### src/rtl/synapse_pkg.sv
`default_nettype none
// ============================================================================
// Module      : synapse_pkg
// Description : Shared types and helpers for the time-multiplexed synapse
//               scheduler: FSM state encoding, default widths, accumulator
//               width formula and the accumulator-to-output saturation.
// Ports       : none (package)
// Revision    : 1.0 - initial release
// ============================================================================
package synapse_pkg;

  // Default geometry of one scheduler instance.
  localparam int SYN_DATA_W   = 8;
  localparam int SYN_N_INPUTS = 4;

  // Widest accumulator the saturation helpers accept.
  localparam int SAT_MAX_W = 64;

  typedef enum logic [1:0] {
    ST_IDLE  = 2'd0,
    ST_MUL   = 2'd1,
    ST_DRAIN = 2'd2,
    ST_OUT   = 2'd3
  } state_t;

  // Sum of N products of two data_w-bit operands needs 2*data_w bits plus
  // one bit per doubling of N, so this width can never overflow.
  function automatic int acc_width(input int data_w, input int idx_w);
    return 2 * data_w + idx_w;
  endfunction

  localparam int SYN_ACC_W = acc_width(SYN_DATA_W, $clog2(SYN_N_INPUTS));

  // Largest value representable in data_w bits.
  function automatic logic [SAT_MAX_W-1:0] max_of(input int unsigned data_w);
    return (SAT_MAX_W'(1) << data_w) - SAT_MAX_W'(1);
  endfunction

  // True when the accumulator does not fit in data_w bits.
  function automatic logic overflows(input logic [SAT_MAX_W-1:0] acc,
                                     input int unsigned          data_w);
    return acc > max_of(data_w);
  endfunction

  // Clamp the accumulator to all-ones of data_w bits; caller keeps the low
  // data_w bits of the result.
  function automatic logic [SAT_MAX_W-1:0] saturate(input logic [SAT_MAX_W-1:0] acc,
                                                     input int unsigned          data_w);
    return overflows(acc, data_w) ? max_of(data_w) : acc;
  endfunction

endpackage : synapse_pkg
`default_nettype wire

### src/rtl/synapse_weight_rf.sv
`default_nettype none
// ============================================================================
// Module      : synapse_weight_rf
// Description : N_INPUTS x DATA_W weight register file. One synchronous write
//               port, one combinational read port. A write and a read of the
//               same entry in one cycle returns the old weight.
// Ports       : clk_i, rst_i (async, active-high, clears all weights)
//               we_i / waddr_i / wdata_i : write port (out-of-range ignored)
//               raddr_i / rdata_o         : combinational read port
// Revision    : 1.0 - initial release
// ============================================================================
module synapse_weight_rf #(
  parameter int N_INPUTS = 4,
  parameter int DATA_W   = 8,
  parameter int IDX_W    = $clog2(N_INPUTS)
) (
  input  logic              clk_i,
  input  logic              rst_i,
  input  logic              we_i,
  input  logic [IDX_W-1:0]  waddr_i,
  input  logic [DATA_W-1:0] wdata_i,
  input  logic [IDX_W-1:0]  raddr_i,
  output logic [DATA_W-1:0] rdata_o
);

  logic [DATA_W-1:0] weights [N_INPUTS];

  // Only matters when N_INPUTS is not a power of two: addresses that the
  // port can express but that have no entry are dropped.
  logic addr_in_range;
  assign addr_in_range = ({1'b0, waddr_i} < (IDX_W+1)'(N_INPUTS));

  always_ff @(posedge clk_i or posedge rst_i) begin
    if (rst_i) begin
      for (int k = 0; k < N_INPUTS; k++) begin
        weights[k] <= '0;
      end
    end else if (we_i && addr_in_range) begin
      weights[waddr_i] <= wdata_i;
    end
  end

  assign rdata_o = weights[raddr_i];

endmodule : synapse_weight_rf
`default_nettype wire

### src/rtl/synapse_scheduler.sv
`default_nettype none
// ============================================================================
// Module      : synapse_scheduler
// Description : Shares one registered DATA_W x DATA_W multiplier across
//               N_INPUTS input/weight pairs. Accepts a packed input vector,
//               multiplies each element by its stored weight one per cycle,
//               accumulates, and presents a saturated DATA_W-bit sum.
// Ports       : clk_i, rst_i            : clock, async active-high reset
//               weight_we_i/addr_i/data_i : weight register file write port
//               in_valid_i/in_ready_o/in_data_i : input vector handshake
//               out_valid_o/out_ready_i/out_data_o/out_sat_o : result handshake
//               busy_o                   : FSM not idle
// Revision    : 1.0 - initial release
// ============================================================================
module synapse_scheduler
  import synapse_pkg::*;
#(
  parameter int N_INPUTS = SYN_N_INPUTS,
  parameter int DATA_W   = SYN_DATA_W,
  parameter int IDX_W    = $clog2(N_INPUTS),
  parameter int ACC_W    = acc_width(DATA_W, IDX_W)
) (
  input  logic                       clk_i,
  input  logic                       rst_i,
  input  logic                       weight_we_i,
  input  logic [IDX_W-1:0]           weight_addr_i,
  input  logic [DATA_W-1:0]          weight_data_i,
  input  logic                       in_valid_i,
  output logic                       in_ready_o,
  input  logic [N_INPUTS*DATA_W-1:0] in_data_i,
  output logic                       out_valid_o,
  input  logic                       out_ready_i,
  output logic [DATA_W-1:0]          out_data_o,
  output logic                       out_sat_o,
  output logic                       busy_o
);

  localparam logic [IDX_W-1:0] IDX_LAST = IDX_W'(N_INPUTS - 1);

  state_t                    state;
  logic [N_INPUTS*DATA_W-1:0] data_vec;
  logic [IDX_W-1:0]          idx;
  logic [2*DATA_W-1:0]       prod;
  logic [ACC_W-1:0]          acc;
  logic                      out_valid;
  logic [DATA_W-1:0]         out_data;
  logic                      out_sat;

  logic [DATA_W-1:0]         cur_data;
  logic [DATA_W-1:0]         cur_weight;
  logic [2*DATA_W-1:0]       prod_next;
  logic [ACC_W-1:0]          acc_sum;
  logic [SAT_MAX_W-1:0]      acc_wide;
  logic [SAT_MAX_W-1:0]      sat_wide;
  logic                      acc_over;

  // Weights are read live: the entry for idx is whatever the register file
  // holds in the cycle that index is multiplied.
  synapse_weight_rf #(
    .N_INPUTS (N_INPUTS),
    .DATA_W   (DATA_W),
    .IDX_W    (IDX_W)
  ) u_weight_rf (
    .clk_i   (clk_i),
    .rst_i   (rst_i),
    .we_i    (weight_we_i),
    .waddr_i (weight_addr_i),
    .wdata_i (weight_data_i),
    .raddr_i (idx),
    .rdata_o (cur_weight)
  );

  assign cur_data  = data_vec[idx*DATA_W +: DATA_W];
  assign prod_next = (2*DATA_W)'(cur_data) * (2*DATA_W)'(cur_weight);
  assign acc_sum   = acc + ACC_W'(prod);

  assign acc_wide  = SAT_MAX_W'(acc_sum);
  assign sat_wide  = saturate(acc_wide, DATA_W);
  assign acc_over  = overflows(acc_wide, DATA_W);

  always_ff @(posedge clk_i or posedge rst_i) begin
    if (rst_i) begin
      state     <= ST_IDLE;
      data_vec  <= '0;
      idx       <= '0;
      prod      <= '0;
      acc       <= '0;
      out_valid <= 1'b0;
      out_data  <= '0;
      out_sat   <= 1'b0;
    end else begin
      case (state)
        ST_IDLE: begin
          if (in_valid_i) begin
            data_vec <= in_data_i;
            acc      <= '0;
            idx      <= '0;
            state    <= ST_MUL;
          end
        end

        ST_MUL: begin
          prod <= prod_next;
          // The product register is empty during the first MUL cycle.
          if (idx != '0) begin
            acc <= acc_sum;
          end
          if (idx == IDX_LAST) begin
            state <= ST_DRAIN;
          end else begin
            idx <= idx + IDX_W'(1);
          end
        end

        ST_DRAIN: begin
          // Fold in the final product and capture the result in one step so
          // the output is ready the same edge out_valid rises.
          acc       <= acc_sum;
          out_data  <= sat_wide[DATA_W-1:0];
          out_sat   <= acc_over;
          out_valid <= 1'b1;
          state     <= ST_OUT;
        end

        ST_OUT: begin
          if (out_ready_i) begin
            out_valid <= 1'b0;
            state     <= ST_IDLE;
          end
        end

        default: state <= ST_IDLE;
      endcase
    end
  end

  // Gated by rst_i so no upstream transfer appears to complete during reset.
  assign in_ready_o  = (state == ST_IDLE) && !rst_i;
  assign busy_o      = (state != ST_IDLE);
  assign out_valid_o = out_valid;
  assign out_data_o  = out_data;
  assign out_sat_o   = out_sat;

endmodule : synapse_scheduler
`default_nettype wire

### config.mk
export PLATFORM = asap7
export DESIGN_NAME = synapse_scheduler
export DESIGN_NICKNAME = d
export VERILOG_FILES = /design/src/rtl/synapse_pkg.sv /design/src/rtl/synapse_weight_rf.sv /design/src/rtl/synapse_scheduler.sv
export SDC_FILE = /design/constraint.sdc
export NUM_CORES = 1
export LEC_CHECK = 0
export BUFFER_PORTS_ARGS = -buffer_cell BUFx3_ASAP7_75t_R
export CAP_MARGIN = 15
export CORE_MARGIN = 1.5
export CORE_UTILIZATION = 29
export CORNER = BC
export DETAILED_ROUTE_END_ITERATION = 12
export SYNTH_ARGS = -nofsm -noshare
export SYNTH_HDL_FRONTEND = slang
export SYNTH_SLANG_ARGS = --single-unit
### constraint.sdc
# times in ps, capacitances in fF
create_clock -name clk_i -period 1320 [get_ports clk_i]
set_input_delay 132 -clock clk_i [delete_from_list [all_inputs] [get_ports clk_i]]
set_output_delay 132 -clock clk_i [all_outputs]
set_load 3 [all_outputs]
# ---- Yosys cells after proc, flatten, opt, wreduce, memory -nomap -nowiden
# Cells that the tools add are included.
dict set report classes {
  addsub 2
  mul 1
  div 0
  order_cmp 4
  n_eq_ne 9
  shifts 1
  n_mux 19
  n_bitwise 2
  n_reduce_logical 14
}
# op count
set op_table {}
lappend op_table {{$pmux 18 s3} 1}
lappend op_table {{$mux 18} 2}
lappend op_table {{$bwmux 32} 1}
lappend op_table {{$mux 8} 4}
lappend op_table {{$shiftx 32x6->8} 1}
lappend op_table {{$add 18x16->18} 1}
lappend op_table {{$gt 18x8->1 const B} 1}
lappend op_table {{$bmux 8 s2} 1}
lappend op_table {{$demux 8 s2} 1}
lappend op_table {{$mul 8x8->16} 1}
lappend op_table {{$mux 2} 5}
lappend op_table {{$ne 2x2->1 const B} 5}
lappend op_table {{$reduce_and 3->1} 3}
lappend op_table {{$pmux 2 s4} 1}
lappend op_table {{$reduce_bool 2->1} 4}
lappend op_table {{$eq 2x2->1 const B} 3}
lappend op_table {{$ge 3x3->1 const B} 2}
lappend op_table {{$not 2->3} 2}
lappend op_table {{$pmux 2 s2} 1}
lappend op_table {{$reduce_and 2->1} 2}
lappend op_table {{$lt 3x1->1 const B} 1}
lappend op_table {{$reduce_bool 3->1} 1}
lappend op_table {{$add 2x1->2 const B} 1}
lappend op_table {{$eq 2x1->1 const B} 1}
lappend op_table {{5 further kinds} 6}
dict set report word_totals {
  register_bits 112
  latchBits 0
  ram_bits 0
  romBits 0
  inputBits 47
  out_inout_bits 12
  word_cells 64
  memories 0
}

# ---- Longest topological paths before layout
# Gate-level depths: netlist (run 1).
dict set report logic_depth {
  ltp_word 6
  depth_mapped 24
  ltp_nobuf 21
}

# ---- By module
# A second synthesis (run 1) with hierarchy kept.
dict set report hier_totals {
  hier_cells 920
  area_unflattened_um2 124.601
}
# mod n_inst cells_each area_each_um2 seq_area_each_um2
set modules_own_cells {}
lappend modules_own_cells {synapse_scheduler 1 738 98.517 30.326}
lappend modules_own_cells {synapse_weight_rf 1 182 26.084 12.131}

# ---- Worst setup path before layout (run 1)
# No wires, ideal clock.
dict set report synth_timing {
  kind {register -> register}
  from {register idx[0]}
  to {register prod[14]}
  setup_time_ps 14.8
  arrival_ps 580.3
  required_ps 1305.2
  path_slack_ps 725.0
  stages_incl_launch_ff 23
  path_buffers 4
  synth_period_minus_slack_ps 595.0
  cell_sequence {DFFASRHQNx1 > BUFx6f > BUFx6f > BUFx3 > BUFx2 > NAND2x1 > OA211x2 > AO21x1 > AND2x2 > FAx1 > XOR2x2 > FAx1 > INVx1 > FAx1 > MAJx2 > OA221x2 > OR3x1 > MAJx2 > OAI22x1 > MAJx2 > MAJx2 > XNOR2x1 > AO21x1}
}
dict set report synth_between {
  elab_chain_cells 5
  word_cells_on_any_way 6
  cone_classes {mul: 1; shift: 1; mux: 3; bitwise: 1}
}
# element line_no
set synth_rtl {}
lappend synth_rtl {{from (decl)} synapse_scheduler.sv:42} ;# logic [IDX_W-1:0] idx;
lappend synth_rtl {{from (signal assigned)} synapse_scheduler.sv:111} ;# idx <= idx + IDX_W'(1);
lappend synth_rtl {{parallel branches: the longest is 4 deep, another holds $shiftx 32x6->8} --}
lappend synth_rtl {{$mul 8x8->16 (*)} synapse_scheduler.sv:74} ;# assign prod_next = (2*DATA_W)'(cur_data) * (2*DATA_W)'(cur_weight);
lappend synth_rtl {{to (signal assigned)} synapse_scheduler.sv:103} ;# prod <= prod_next;
lappend synth_rtl {{to (decl)} synapse_scheduler.sv:43} ;# logic [2*DATA_W-1:0] prod;
# Mark *: on every way between the ends. The select of a mux whose other input is x is not followed.
# A chain may end at the register's enable or synchronous reset.

# ---- Final worst setup path (run 1)
dict set report layout_timing {
  from {register idx[1]}
  to {register prod[14]}
}
# Same word-level chain as after synthesis.

==> out/results.txt, run 1 <==
worst reg2reg path depth - 20
clk sink count - 112
measured slew at the worst slew-check pin - 238 ps
Tmin final - 683 ps
DIE HEIGHT - 23.4 um
Top FF cell, synth - DFFASRHQNx1
post-CTS repair timing setup buffer count - 0
core footprint - 412 um^2
final worst path period share - 0.517
Async SR Flop Fraction - 1.00
vias in the first global route - 7,134
Sum Neg Setup Slack - 0 ps
input/output buffers - 58
NumNets Final - 1,090
Via-to-Cell Ratio - 6.61
drt pass-1 iters - 4
max-slew violation count - 0
num ports - 59
DR WL/cell - 1.88 um
Area Overhead vs Synth - 9.97%
RR Endpoint - prod[14]
Yosys reg bits - 112
max-cap violations - 0
ratio of cells with drive above 1 in the final layout - 0.380
syn_area_per_cell - 0.139 um^2
largest net degree at the start of global routing - 66
Commonest cells post-synth - 129 x NAND2x1, 112 x DFFASRHQNx1, 103 x INVx1, 82 x OA21x2, 58 x AND2x2
remaining global-route overflow - 0
Hold Crit Class - reg -> reg
Die Width - 23.4 um
H-tree depth - 3
most frequent cell after synthesis - NAND2x1
buffers from clock root to sink, at most - 2
Post-DRT Antenna Nets - 0
Slowest Stage Delay on Critical Path - 85 ps
Final Hold Fails - 0
Crit-path slowest cell - DFFASRHQNx1
# resized after CTS - 0
DRC - 0
Post-DP HPWL - 1.69 mm
nature of the critical path endpoint - flip-flop
Tot GR Track Use - 0.0489
Yosys top cell area share - 0.351
root buffer cell - BUFx4
Crit Path Class - reg -> reg
Routed WL - 2.19 mm
worst path required time - 1359 ps
CTS tree - done
Clk Latency, worst-skew pair - 54 ps
RSZ-0062 raised after global routing - false
Worst Path Arrival - 722 ps
max_slew headroom - 0.255
Antenna Cells - 0
outcome - complete, no violations
FF-to-FF Start - idx[1]
Hold EP - out_data_o[5]
Hold Buf Count CTS - 0
Synth Instances - 872
total number of vias - 7,680
Worst Clk Skew - 5.09 ps
reg2reg setup slack - 637 ps
count of final setup violators - 0
hold path depth - 1
CTS clock-pin slew for the worst setup and hold paths - 24 ps
count of cell types in the netlist - 41
post-synthesis sequential area ratio - 0.351
HP Start - out_data_o[5]
synth top area cells - DFFASRHQNx1 35%, NAND2x1 9.3%, OA21x2 6.9%, XNOR2x2 6.5%, FAx1 6.1%
cells along the critical path - INVx1 > OA211x2 > AO21x1 > AND2x2 > FAx1 > INVx1 > FAx1 > INVx1 > FAx1 > INVx1 > FAx1 > OA22x2 > OA221x2 > OR3x1 > MAJx2 > OAI22x1 > MAJx2 > MAJx2 > XNOR2x1 > AO21x1
die area - 549 um^2
Synth area leader - DFFASRHQNx1
Starting Density - 0.293
Iteration-0 DRC Markers - 162
Mapped Area - 121 um^2
CP Launch Type - flip-flop
Placer Congestion - 0.540
Synth warnings - 1
Max FO, Critical Path - 21
Fmax - 1460 MHz
number of CTS-inserted buffers - 9
Core Rows - 75
first-pass GRT wire length - 3.62 mm
## flip-flops by register name, summed over array words and instances, names as in the netlist
signal / flops
data_vec: 32
out_sat_o: 1
prod: 16
idx: 2
acc: 18
out_data_o: 8
out_valid_o: 1
state: 2
u_weight_rf.weights: 32
## cell type report
type / instances / area (um^2)
flip-flops and latches: 112 / 42.5
inverters: 104 / 4.58
multi-input cells: 608 / 69.8
fillers: 1967 / 279
clock buffers: 10 / 1.09
clock inverters: 6 / 0.525
well taps: 150 / 4.37
repair buffers: 60 / 5.25
tie cells: 112 / 4.90
## through the flow
stage          instance area [um^2]  cells  worst slack [ps]  hold slack (ps)   util
6_report                        133   1162               637             38.7  0.323
5_1_grt                         133   1162               602             40.3  0.323
4_1_cts                         133   1162               633             39.0  0.323
3_5_place_dp                    131   1146               638             38.7  0.319
3_3_place_gp                    131   1146               651             38.6  0.319
2_1_floorplan                   126    983               725             37.2      -
## kinds of logic after synthesis
| logic type | synth area share |
|---|---|
| compound gates | 0.205 |
| fa+ha+maj | 0.0955 |
| buf+inv | 0.0712 |
| other cells | 0.000362 |
| simple gates | 0.188 |
| xor+xnor | 0.0890 |
| flops | 0.351 |
## metal layers
layer | routed length (um) | share of wire | track usage | vias up
M1 | - | - | - | 2932
M3 | 1050 | 0.48 | 0.0945 | 267
M2 | 956 | 0.44 | 0.120 | 4441
M4 | 138 | 0.063 | 0.0146 | 40
M5 | 38 | 0.017 | 0.00949 | 0
M6 | 0 | 0 | 0 | 0
M7 | 0 | 0 | 0 | -
## layout by cell type, fill, tap and decap left out, drive strengths merged, types with 5 or more instances in the layout
| cell type | n |
|---|---|
| OAI22 | 12 |
| OA211 | 37 |
| OA21 | 82 |
| XOR2 | 17 |
| NOR2 | 20 |
| AO21 | 29 |
| NAND2 | 129 |
| AND2 | 58 |
| XNOR2 | 50 |
| TIEHI | 112 |
| OR4 | 5 |
| OR2 | 21 |
| INV | 110 |
| AND3 | 13 |
| AOI22 | 9 |
| OAI21 | 16 |
| BUF | 70 |
| OR3 | 7 |
| FA | 36 |
| AOI21 | 7 |
| DFFASRHQN | 112 |
| MAJ | 32 |
| OA22 | 6 |
## critical path, delay by kind of cell (launching register included)
family	cells	cell delay, ps
adders and majority gates	7	237
AOI/OAI and AO/OA	6	171
buffers and inverters	4	93
DFF	1	85
and+or+nand+nor	2	59
xor gates and xnor gates	1	15
## worst max path at each step
stage               cells after the start    from  slack, ps       end
floorplan                              22  idx[0]        725  prod[14]
global placement                       18  idx[1]        651  prod[14]
detailed placement                     20  idx[1]        638  prod[14]
CTS                                    20  idx[1]        633  prod[14]
global route                           20  idx[1]        602  prod[14]
finish                                 20  idx[1]        637  prod[14]
Power of run 1 is left out: the tool's default activity adds up to more than one toggle a clock period on the data nets, which glitch-free logic cannot reach.
==> run 2: changes to the inputs <==
Settings changed: ABC_AREA from default to 1.
Clock period 1320 ps to 590 ps, I/O delays scaled along.
==> run 2 against run 1 <==
Hold slack lost 26 ps. Critical endpoint unchanged. Synthesized area grew 1.3%. Sequential share of layout area shrank 0.88 points. Flip-flop and latch count is the same. Global-route usage shrank 0.084 points. Critical path depth grew 4. Via count shrank 0.55%. Cell count grew 4.6%. Wire length shrank 1.3%.
==> out/results.txt, run 2 <==
core footprint - 416 um^2
Post-Layout Inst Area - 137 um^2
xor and xnor area share after synthesis - 0.0753
Die Width - 23.6 um
Post-DRT Antenna Nets - 0
nature of the critical path endpoint - flip-flop
Synth warnings - 1
Placer Congestion - 0.555
HP Start - in_data_i[0]
count of cell types in the netlist - 41
RSZ-0062 raised after global routing - false
placed cell areas - 134 um^2
area share of and/or/nand/nor cells after synthesis - 0.247
Hold Crit Class - in -> reg
most frequent cell after synthesis - NOR2x1
Core Rows - 75
Crit-path slowest cell - DFFASRHQNx1
CTS tree - done
Post-DP HPWL - 1.71 mm
Top Registers - data_vec (32), u_weight_rf.weights (32), acc (18)
synth top area cells - DFFASRHQNx1 35%, NOR2x1 11%, AO21x1 7.4%, FAx1 6.0%, XOR2x2 5.5%
worst path required time - 629 ps
max-slew violation count - 0
Synth Instances - 900
worst reg2reg path depth - 24
reg2reg setup slack - 35 ps
hold path depth - 2
total number of vias - 7,638
num ports - 59
NumNets Final - 1,143
Yosys top cell area share - 0.347
number of CTS-inserted buffers - 9
Slowest Stage Delay on Critical Path - 70 ps
Mapped Area - 122 um^2
ratio of cells with drive above 1 in the final layout - 0.237
Tot GR Track Use - 0.0480
Via-to-Cell Ratio - 6.29
DR WL/cell - 1.78 um
Max FO, Critical Path - 12
Async SR Flop Fraction - 1.00
Fmax - 1800 MHz
Routed WL - 2.16 mm
RR Endpoint - prod[14]
largest family of logic cells by synthesized area - simple AND/OR/NAND/NOR gates
root buffer cell - BUFx4
H-tree depth - 3
Tmin final - 555 ps
post-synthesis sequential area ratio - 0.347
max_slew headroom - 0.155
max-cap violations - 0
Starting Density - 0.295
Adder-Cell Fraction of Synth Area - 0.0632
DRC - 0
Clk Latency, worst-skew pair - 55 ps
Antenna Cells - 0
compound-cell area share of the yosys netlist - 0.196
Commonest cells post-synth - 155 x NOR2x1, 115 x INVx1, 112 x DFFASRHQNx1, 103 x AO21x1, 64 x AND2x2
buffers from clock root to sink, at most - 2
outcome - complete, no violations
Area Overhead vs Synth - 11.7%
drt pass-1 iters - 3
final worst path period share - 0.941
Worst Path Arrival - 594 ps
cells along the critical path - BUFx3 > AO21x1 > AO21x1 > NAND2x1 > AND2x2 > FAx1 > INVx1 > FAx1 > INVx1 > FAx1 > INVx1 > FAx1 > NOR2x1 > INVx1 > AND2x2 > AOI22x1 > NAND2x1 > AO21x1 > OAI21x1 > AND2x2 > AOI21x1 > OAI21x1 > XNOR2x1 > OAI21x1
syn_area_per_cell - 0.136 um^2
vias in the first global route - 7,063
Top FF cell, synth - DFFASRHQNx1
count of final setup violators - 0
Crit Path Class - reg -> reg
die area - 555 um^2
Hold EP - data_vec[0]
input/output buffers - 58
DIE HEIGHT - 23.6 um
# resized after CTS - 0
clk sink count - 112
Worst Clk Skew - 6.00 ps
largest net degree at the start of global routing - 67
CP Launch Type - flip-flop
first-pass GRT wire length - 3.58 mm
remaining global-route overflow - 0
measured slew at the worst slew-check pin - 270 ps
Synth area leader - DFFASRHQNx1
FF-to-FF Start - idx[1]
most frequent cells in the layout - 155 x NOR2x1, 114 x INVx1, 112 x DFFASRHQNx1, 112 x TIEHIx1, 103 x AO21x1
Final Hold Fails - 0
Sum Neg Setup Slack - 0 ps
CTS clock-pin slew for the worst setup and hold paths - 27 ps
Yosys reg bits - 112
Iteration-0 DRC Markers - 180
commonest non-fill, non-tap cell in the layout - NOR2x1
-- run 2: cell types whose count changed after synthesis, sizes merged, moves of 16 or more --
cell / previous run / this run
AO21: 29 / 104
AOI21: 7 / 31
BUF: 47 / 31
MAJ: 32 / 3
NAND2: 129 / 49
NOR2: 20 / 173
OA21: 82 / 6
OA211: 37 / 3
OAI21: 16 / 41
XNOR2: 50 / 11
XOR2: 17 / 46
-- run 2: how the worst max path moves through the flow --
stage            from  endpoint  slack [ps]  depth (start not counted)
2_1_floorplan  idx[0]  prod[14]          44                         26
3_3_place_gp   idx[0]  prod[14]          36                         23
3_5_place_dp   idx[0]  prod[14]          31                         23
5_1_grt        idx[1]  prod[14]           6                         24
6_report       idx[1]  prod[14]          35                         24
4_1_cts        idx[0]  prod[14]          27                         23
-- run 2: critical path, delay by kind of cell (launching register included) --
family	cells	cell delay, ps
buffers and inverters	5	87
XOR/XNOR	1	17
AND/OR/NAND/NOR	6	112
flip-flops	1	70
AO/OA/AOI/OAI	8	103
adder cells (fa/ha/maj)	4	146
-- run 2: cell families (layout without fill, tap and decap cells) --
| group | Yosys count | after routing |
|---|---|---|
| and+or+nand+nor | 318 | 318 |
| xor gates and xnor gates | 57 | 57 |
| AOI/OAI and AO/OA | 224 | 224 |
| buffers and inverters | 149 | 203 |
| other | 1 | 112 |
| adders and majority gates | 39 | 39 |
| DFF | 112 | 112 |
-- run 2: layout make-up --
cell class | count | area, um^2
Tap cell | 150 | 4.37
Tie cell | 112 | 4.90
Clock inverter | 6 | 1.30
Multi-Input combinational cell | 638 | 71.2
Clock buffer | 10 | 0.991
Sequential cell | 112 | 42.5
Inverter | 118 | 5.48
Timing Repair Buffer | 69 | 6.15
Fill cell | 1974 | 279
-- run 2: routing by layer --
layer | vias up | wire length (um) | global-route usage
M3 | 284 | 1010 | 0.0890
M2 | 4334 | 950 | 0.122
M7 | - | 0 | 0
M5 | 0 | 51 | 0.0103
M1 | 2982 | - | -
M6 | 0 | 0 | 0
M4 | 38 | 147 | 0.0146
-- run 2: per-stage QoR --
step	cells	hold WS [ps]	setup slack, ps	utilization
6_report	1215	12.6	34.6	0.329
3_3_place_gp	1198	39.3	36.2	0.323
5_1_grt	1215	7.84	6.13	0.329
2_1_floorplan	1011	37.7	44.0	-
4_1_cts	1214	11.3	26.6	0.329
3_5_place_dp	1198	40.1	31.5	0.323
-- run 2: repair_timing --
item	4_1_cts	5_1_grt
endpoints found under the setup margin	0	1
hold buffers	0	0
setup buffers	0	1
Power of run 2 is left out for the same reason.
==> run 3: changes to the inputs <==
Settings changed: ABC_AREA 1 to default, SYNTH_HIERARCHICAL from default to 1, SYNTH_MINIMUM_KEEP_SIZE from default to 0.
==> run 3 against run 2 <==
Synthesized area up 1.7%. Clock-buffer cell count down 1. Global-route usage grew 0.39 points. Die area increased by 1.5%. Final area rose by 1.6%. Register-to-register slack got worse by 17 ps. First-iteration DRC count shrank 18%. Via count increased by 7.4%. Synthesized cell count rose by 2.2%. Non-clock buffer count up 18. Largest cell class unchanged.
==> out/results.txt, run 3 <==
number of CTS-inserted buffers - 9
Antenna Cells - 0
most frequent cell after synthesis - INVx1
Async SR Flop Fraction - 1.00
count of final setup violators - 0
Yosys reg bits - 112
remaining global-route overflow - 0
Slowest Stage Delay on Critical Path - 60 ps
area share of and/or/nand/nor cells after synthesis - 0.197
Synth warnings - 33
measured slew at the worst slew-check pin - 206 ps
FF-to-FF Start - idx[1]
CP delay by family, top - adder cells
outcome - complete, no violations
Max FO, Critical Path - 29
CP endpoint - prod[13]
Routed WL - 2.34 mm
WP depth - 23
Via-to-Cell Ratio - 6.65
first-pass GRT wire length - 3.82 mm
CTS tree - done
post-synthesis sequential area ratio - 0.341
NumNets Final - 1,163
Crit Path Class - reg -> reg
RR Endpoint - prod[13]
core footprint - 424 um^2
num ports - 59
Area Overhead vs Synth - 11.6%
CP Launch Type - flip-flop
total number of vias - 8,204
Clk Latency, worst-skew pair - 55 ps
max-cap violations - 0
clk sink count - 112
worst reg2reg path depth - 23
Iteration-0 DRC Markers - 148
Hold Crit Class - in -> reg
nature of the critical path endpoint - flip-flop
worst path required time - 631 ps
xor and xnor area share after synthesis - 0.0889
DR WL/cell - 1.90 um
Die Width - 23.7 um
Commonest cells post-synth - 126 x INVx1, 112 x DFFASRHQNx1, 87 x NAND2x1, 85 x OA21x2, 65 x AND2x2
Top Registers - data_vec (32), u_weight_rf/weights (32), acc (18)
FF+latch area - 42.5 um^2
DIE HEIGHT - 23.7 um
Tmin final - 573 ps
Crit-path slowest cell - DFFASRHQNx1
compound-cell area share of the yosys netlist - 0.203
die area - 563 um^2
syn_area_per_cell - 0.135 um^2
Fillers - 1,947
root buffer cell - BUFx4
Mapped Area - 125 um^2
Worst Clk Skew - 4.90 ps
DP Worst Slack - -9.19 ps
vias in the first global route - 7,533
Tot GR Track Use - 0.0519
Core Rows - 76
Worst Path Arrival - 614 ps
final worst path period share - 0.971
ratio of cells with drive above 1 in the final layout - 0.391
Hold Buf Count CTS - 0
largest net degree at the start of global routing - 58
Critical Path Source - idx[1]
Adder-Cell Fraction of Synth Area - 0.0871
Worst Path Buf+Inv - 4
input/output buffers - 58
CTS clock-pin slew for the worst setup and hold paths - 24 ps
cells along the critical path - BUFx6f > NAND2x1 > OA211x2 > AO21x1 > AND2x2 > AND3x1 > FAx1 > XNOR2x2 > FAx1 > INVx1 > FAx1 > INVx1 > FAx1 > INVx1 > FAx1 > MAJx2 > OA221x2 > OA22x2 > OA21x2 > OAI21x1 > AO21x1 > XNOR2x2 > OA21x2
drt pass-1 iters - 4
most frequent cells in the layout - 124 x INVx1, 112 x DFFASRHQNx1, 112 x TIEHIx1
Synth area leader - DFFASRHQNx1
Yosys top cell area share - 0.341
most frequent CP cell - FAx1
Starting Density - 0.294
synth top area cells - DFFASRHQNx1 34%, XNOR2x2 7.1%, OA21x2 7.0%, FAx1 6.4%, NAND2x1 6.1%
DRC - 0
post-route setup slack - 17.4 ps
max-slew violation count - 0
Fmax - 1750 MHz
Final Hold Fails - 0
max_slew headroom - 0.356
reg2reg setup slack - 17 ps
Top FF cell, synth - DFFASRHQNx1
Synth Instances - 920
Post-DP HPWL - 1.85 mm
multi-input logic area - 72.0 um^2
commonest non-fill, non-tap cell in the layout - INVx1
largest family of logic cells by synthesized area - compound AO/OA/AOI/OAI gates
RSZ-0062 raised after global routing - true
buffers from clock root to sink, at most - 2
H-tree depth - 3
Placer Congestion - 0.537
count of cell types in the netlist - 49
Post-DRT Antenna Nets - 0
-- run 3: cell types whose count changed after synthesis, sizes merged, moves of 18 or more --
| cell | previous run | this run |
|---|---|---|
| AO21 | 104 | 54 |
| BUF | 31 | 51 |
| MAJ | 3 | 22 |
| NAND2 | 49 | 88 |
| NOR2 | 173 | 14 |
| OA21 | 6 | 85 |
| OA211 | 3 | 21 |
| OAI21 | 41 | 19 |
| OR3 | 0 | 27 |
| XNOR2 | 11 | 55 |
| XOR2 | 46 | 14 |
-- run 3: cell type report --
class,count,share of cell area
Sequential cell,112,0.305
Clock inverter,7,0.00619
Inverter,129,0.0415
Clock buffer,9,0.00661
Tap cell,152,0.0319
Timing Repair Buffer,87,0.0556
Tie cell,112,0.0352
Multi-Input combinational cell,626,0.518
-- run 3: kinds of logic after synthesis --
| logic type | count (synthesis) |
|---|---|
| flops | 112 |
| buf+inv | 180 |
| fa+ha+maj | 61 |
| other cells | 2 |
| simple gates | 271 |
| compound gates | 225 |
| xor+xnor | 69 |
-- run 3: timing repair --
| action | in CTS | in global routing |
|---|---|---|
| setup buffers | 2 | 12 |
| cloned | 0 | 0 |
| hold endpoints to repair | 0 | 0 |
| endpoints found under the setup margin | 1 | 3 |
| pin swaps | 1 | 6 |
| resized for setup | 0 | 1 |
-- run 3: metal layers --
metal / track usage / part of all wire / vias to the layer above / routed length (um)
M1: - / - / 3127 / -
M2: 0.124 / 0.42 / 4751 / 990
M3: 0.102 / 0.49 / 281 / 1160
M4: 0.0160 / 0.060 / 45 / 140
M5: 0.0121 / 0.022 / 0 / 51
M6: 0 / 0 / 0 / 0
M7: 0 / 0 / - / 0
-- run 3: worst min path at each step --
stage / start / end / slack [ps] / cells after the start
after floorplan: out_valid_o / out_valid_o / 37 / 1
final: in_data_i[6] / data_vec[6] / 16 / 2
after CTS: in_data_i[6] / data_vec[6] / 12 / 2
after global routing: in_data_i[15] / data_vec[15] / 10 / 2
after detailed placement: out_valid_o / out_valid_o / 39 / 1
after global placement: out_valid_o / out_valid_o / 39 / 1
-- run 3: stage by stage --
step,setup TNS [ps],cells,util,cell area [um^2],hold WS (ps)
6_report,0,1234,0.328,139,16.0
5_1_grt,-3.71,1234,0.328,139,9.95
4_1_cts,0,1222,0.325,138,11.8
3_5_place_dp,-9.19,1204,0.320,136,38.6
3_3_place_gp,-4.47,1204,0.320,136,38.5
2_1_floorplan,-1.74,1030,-,130,37.1
Power of run 3 is left out for the same reason.
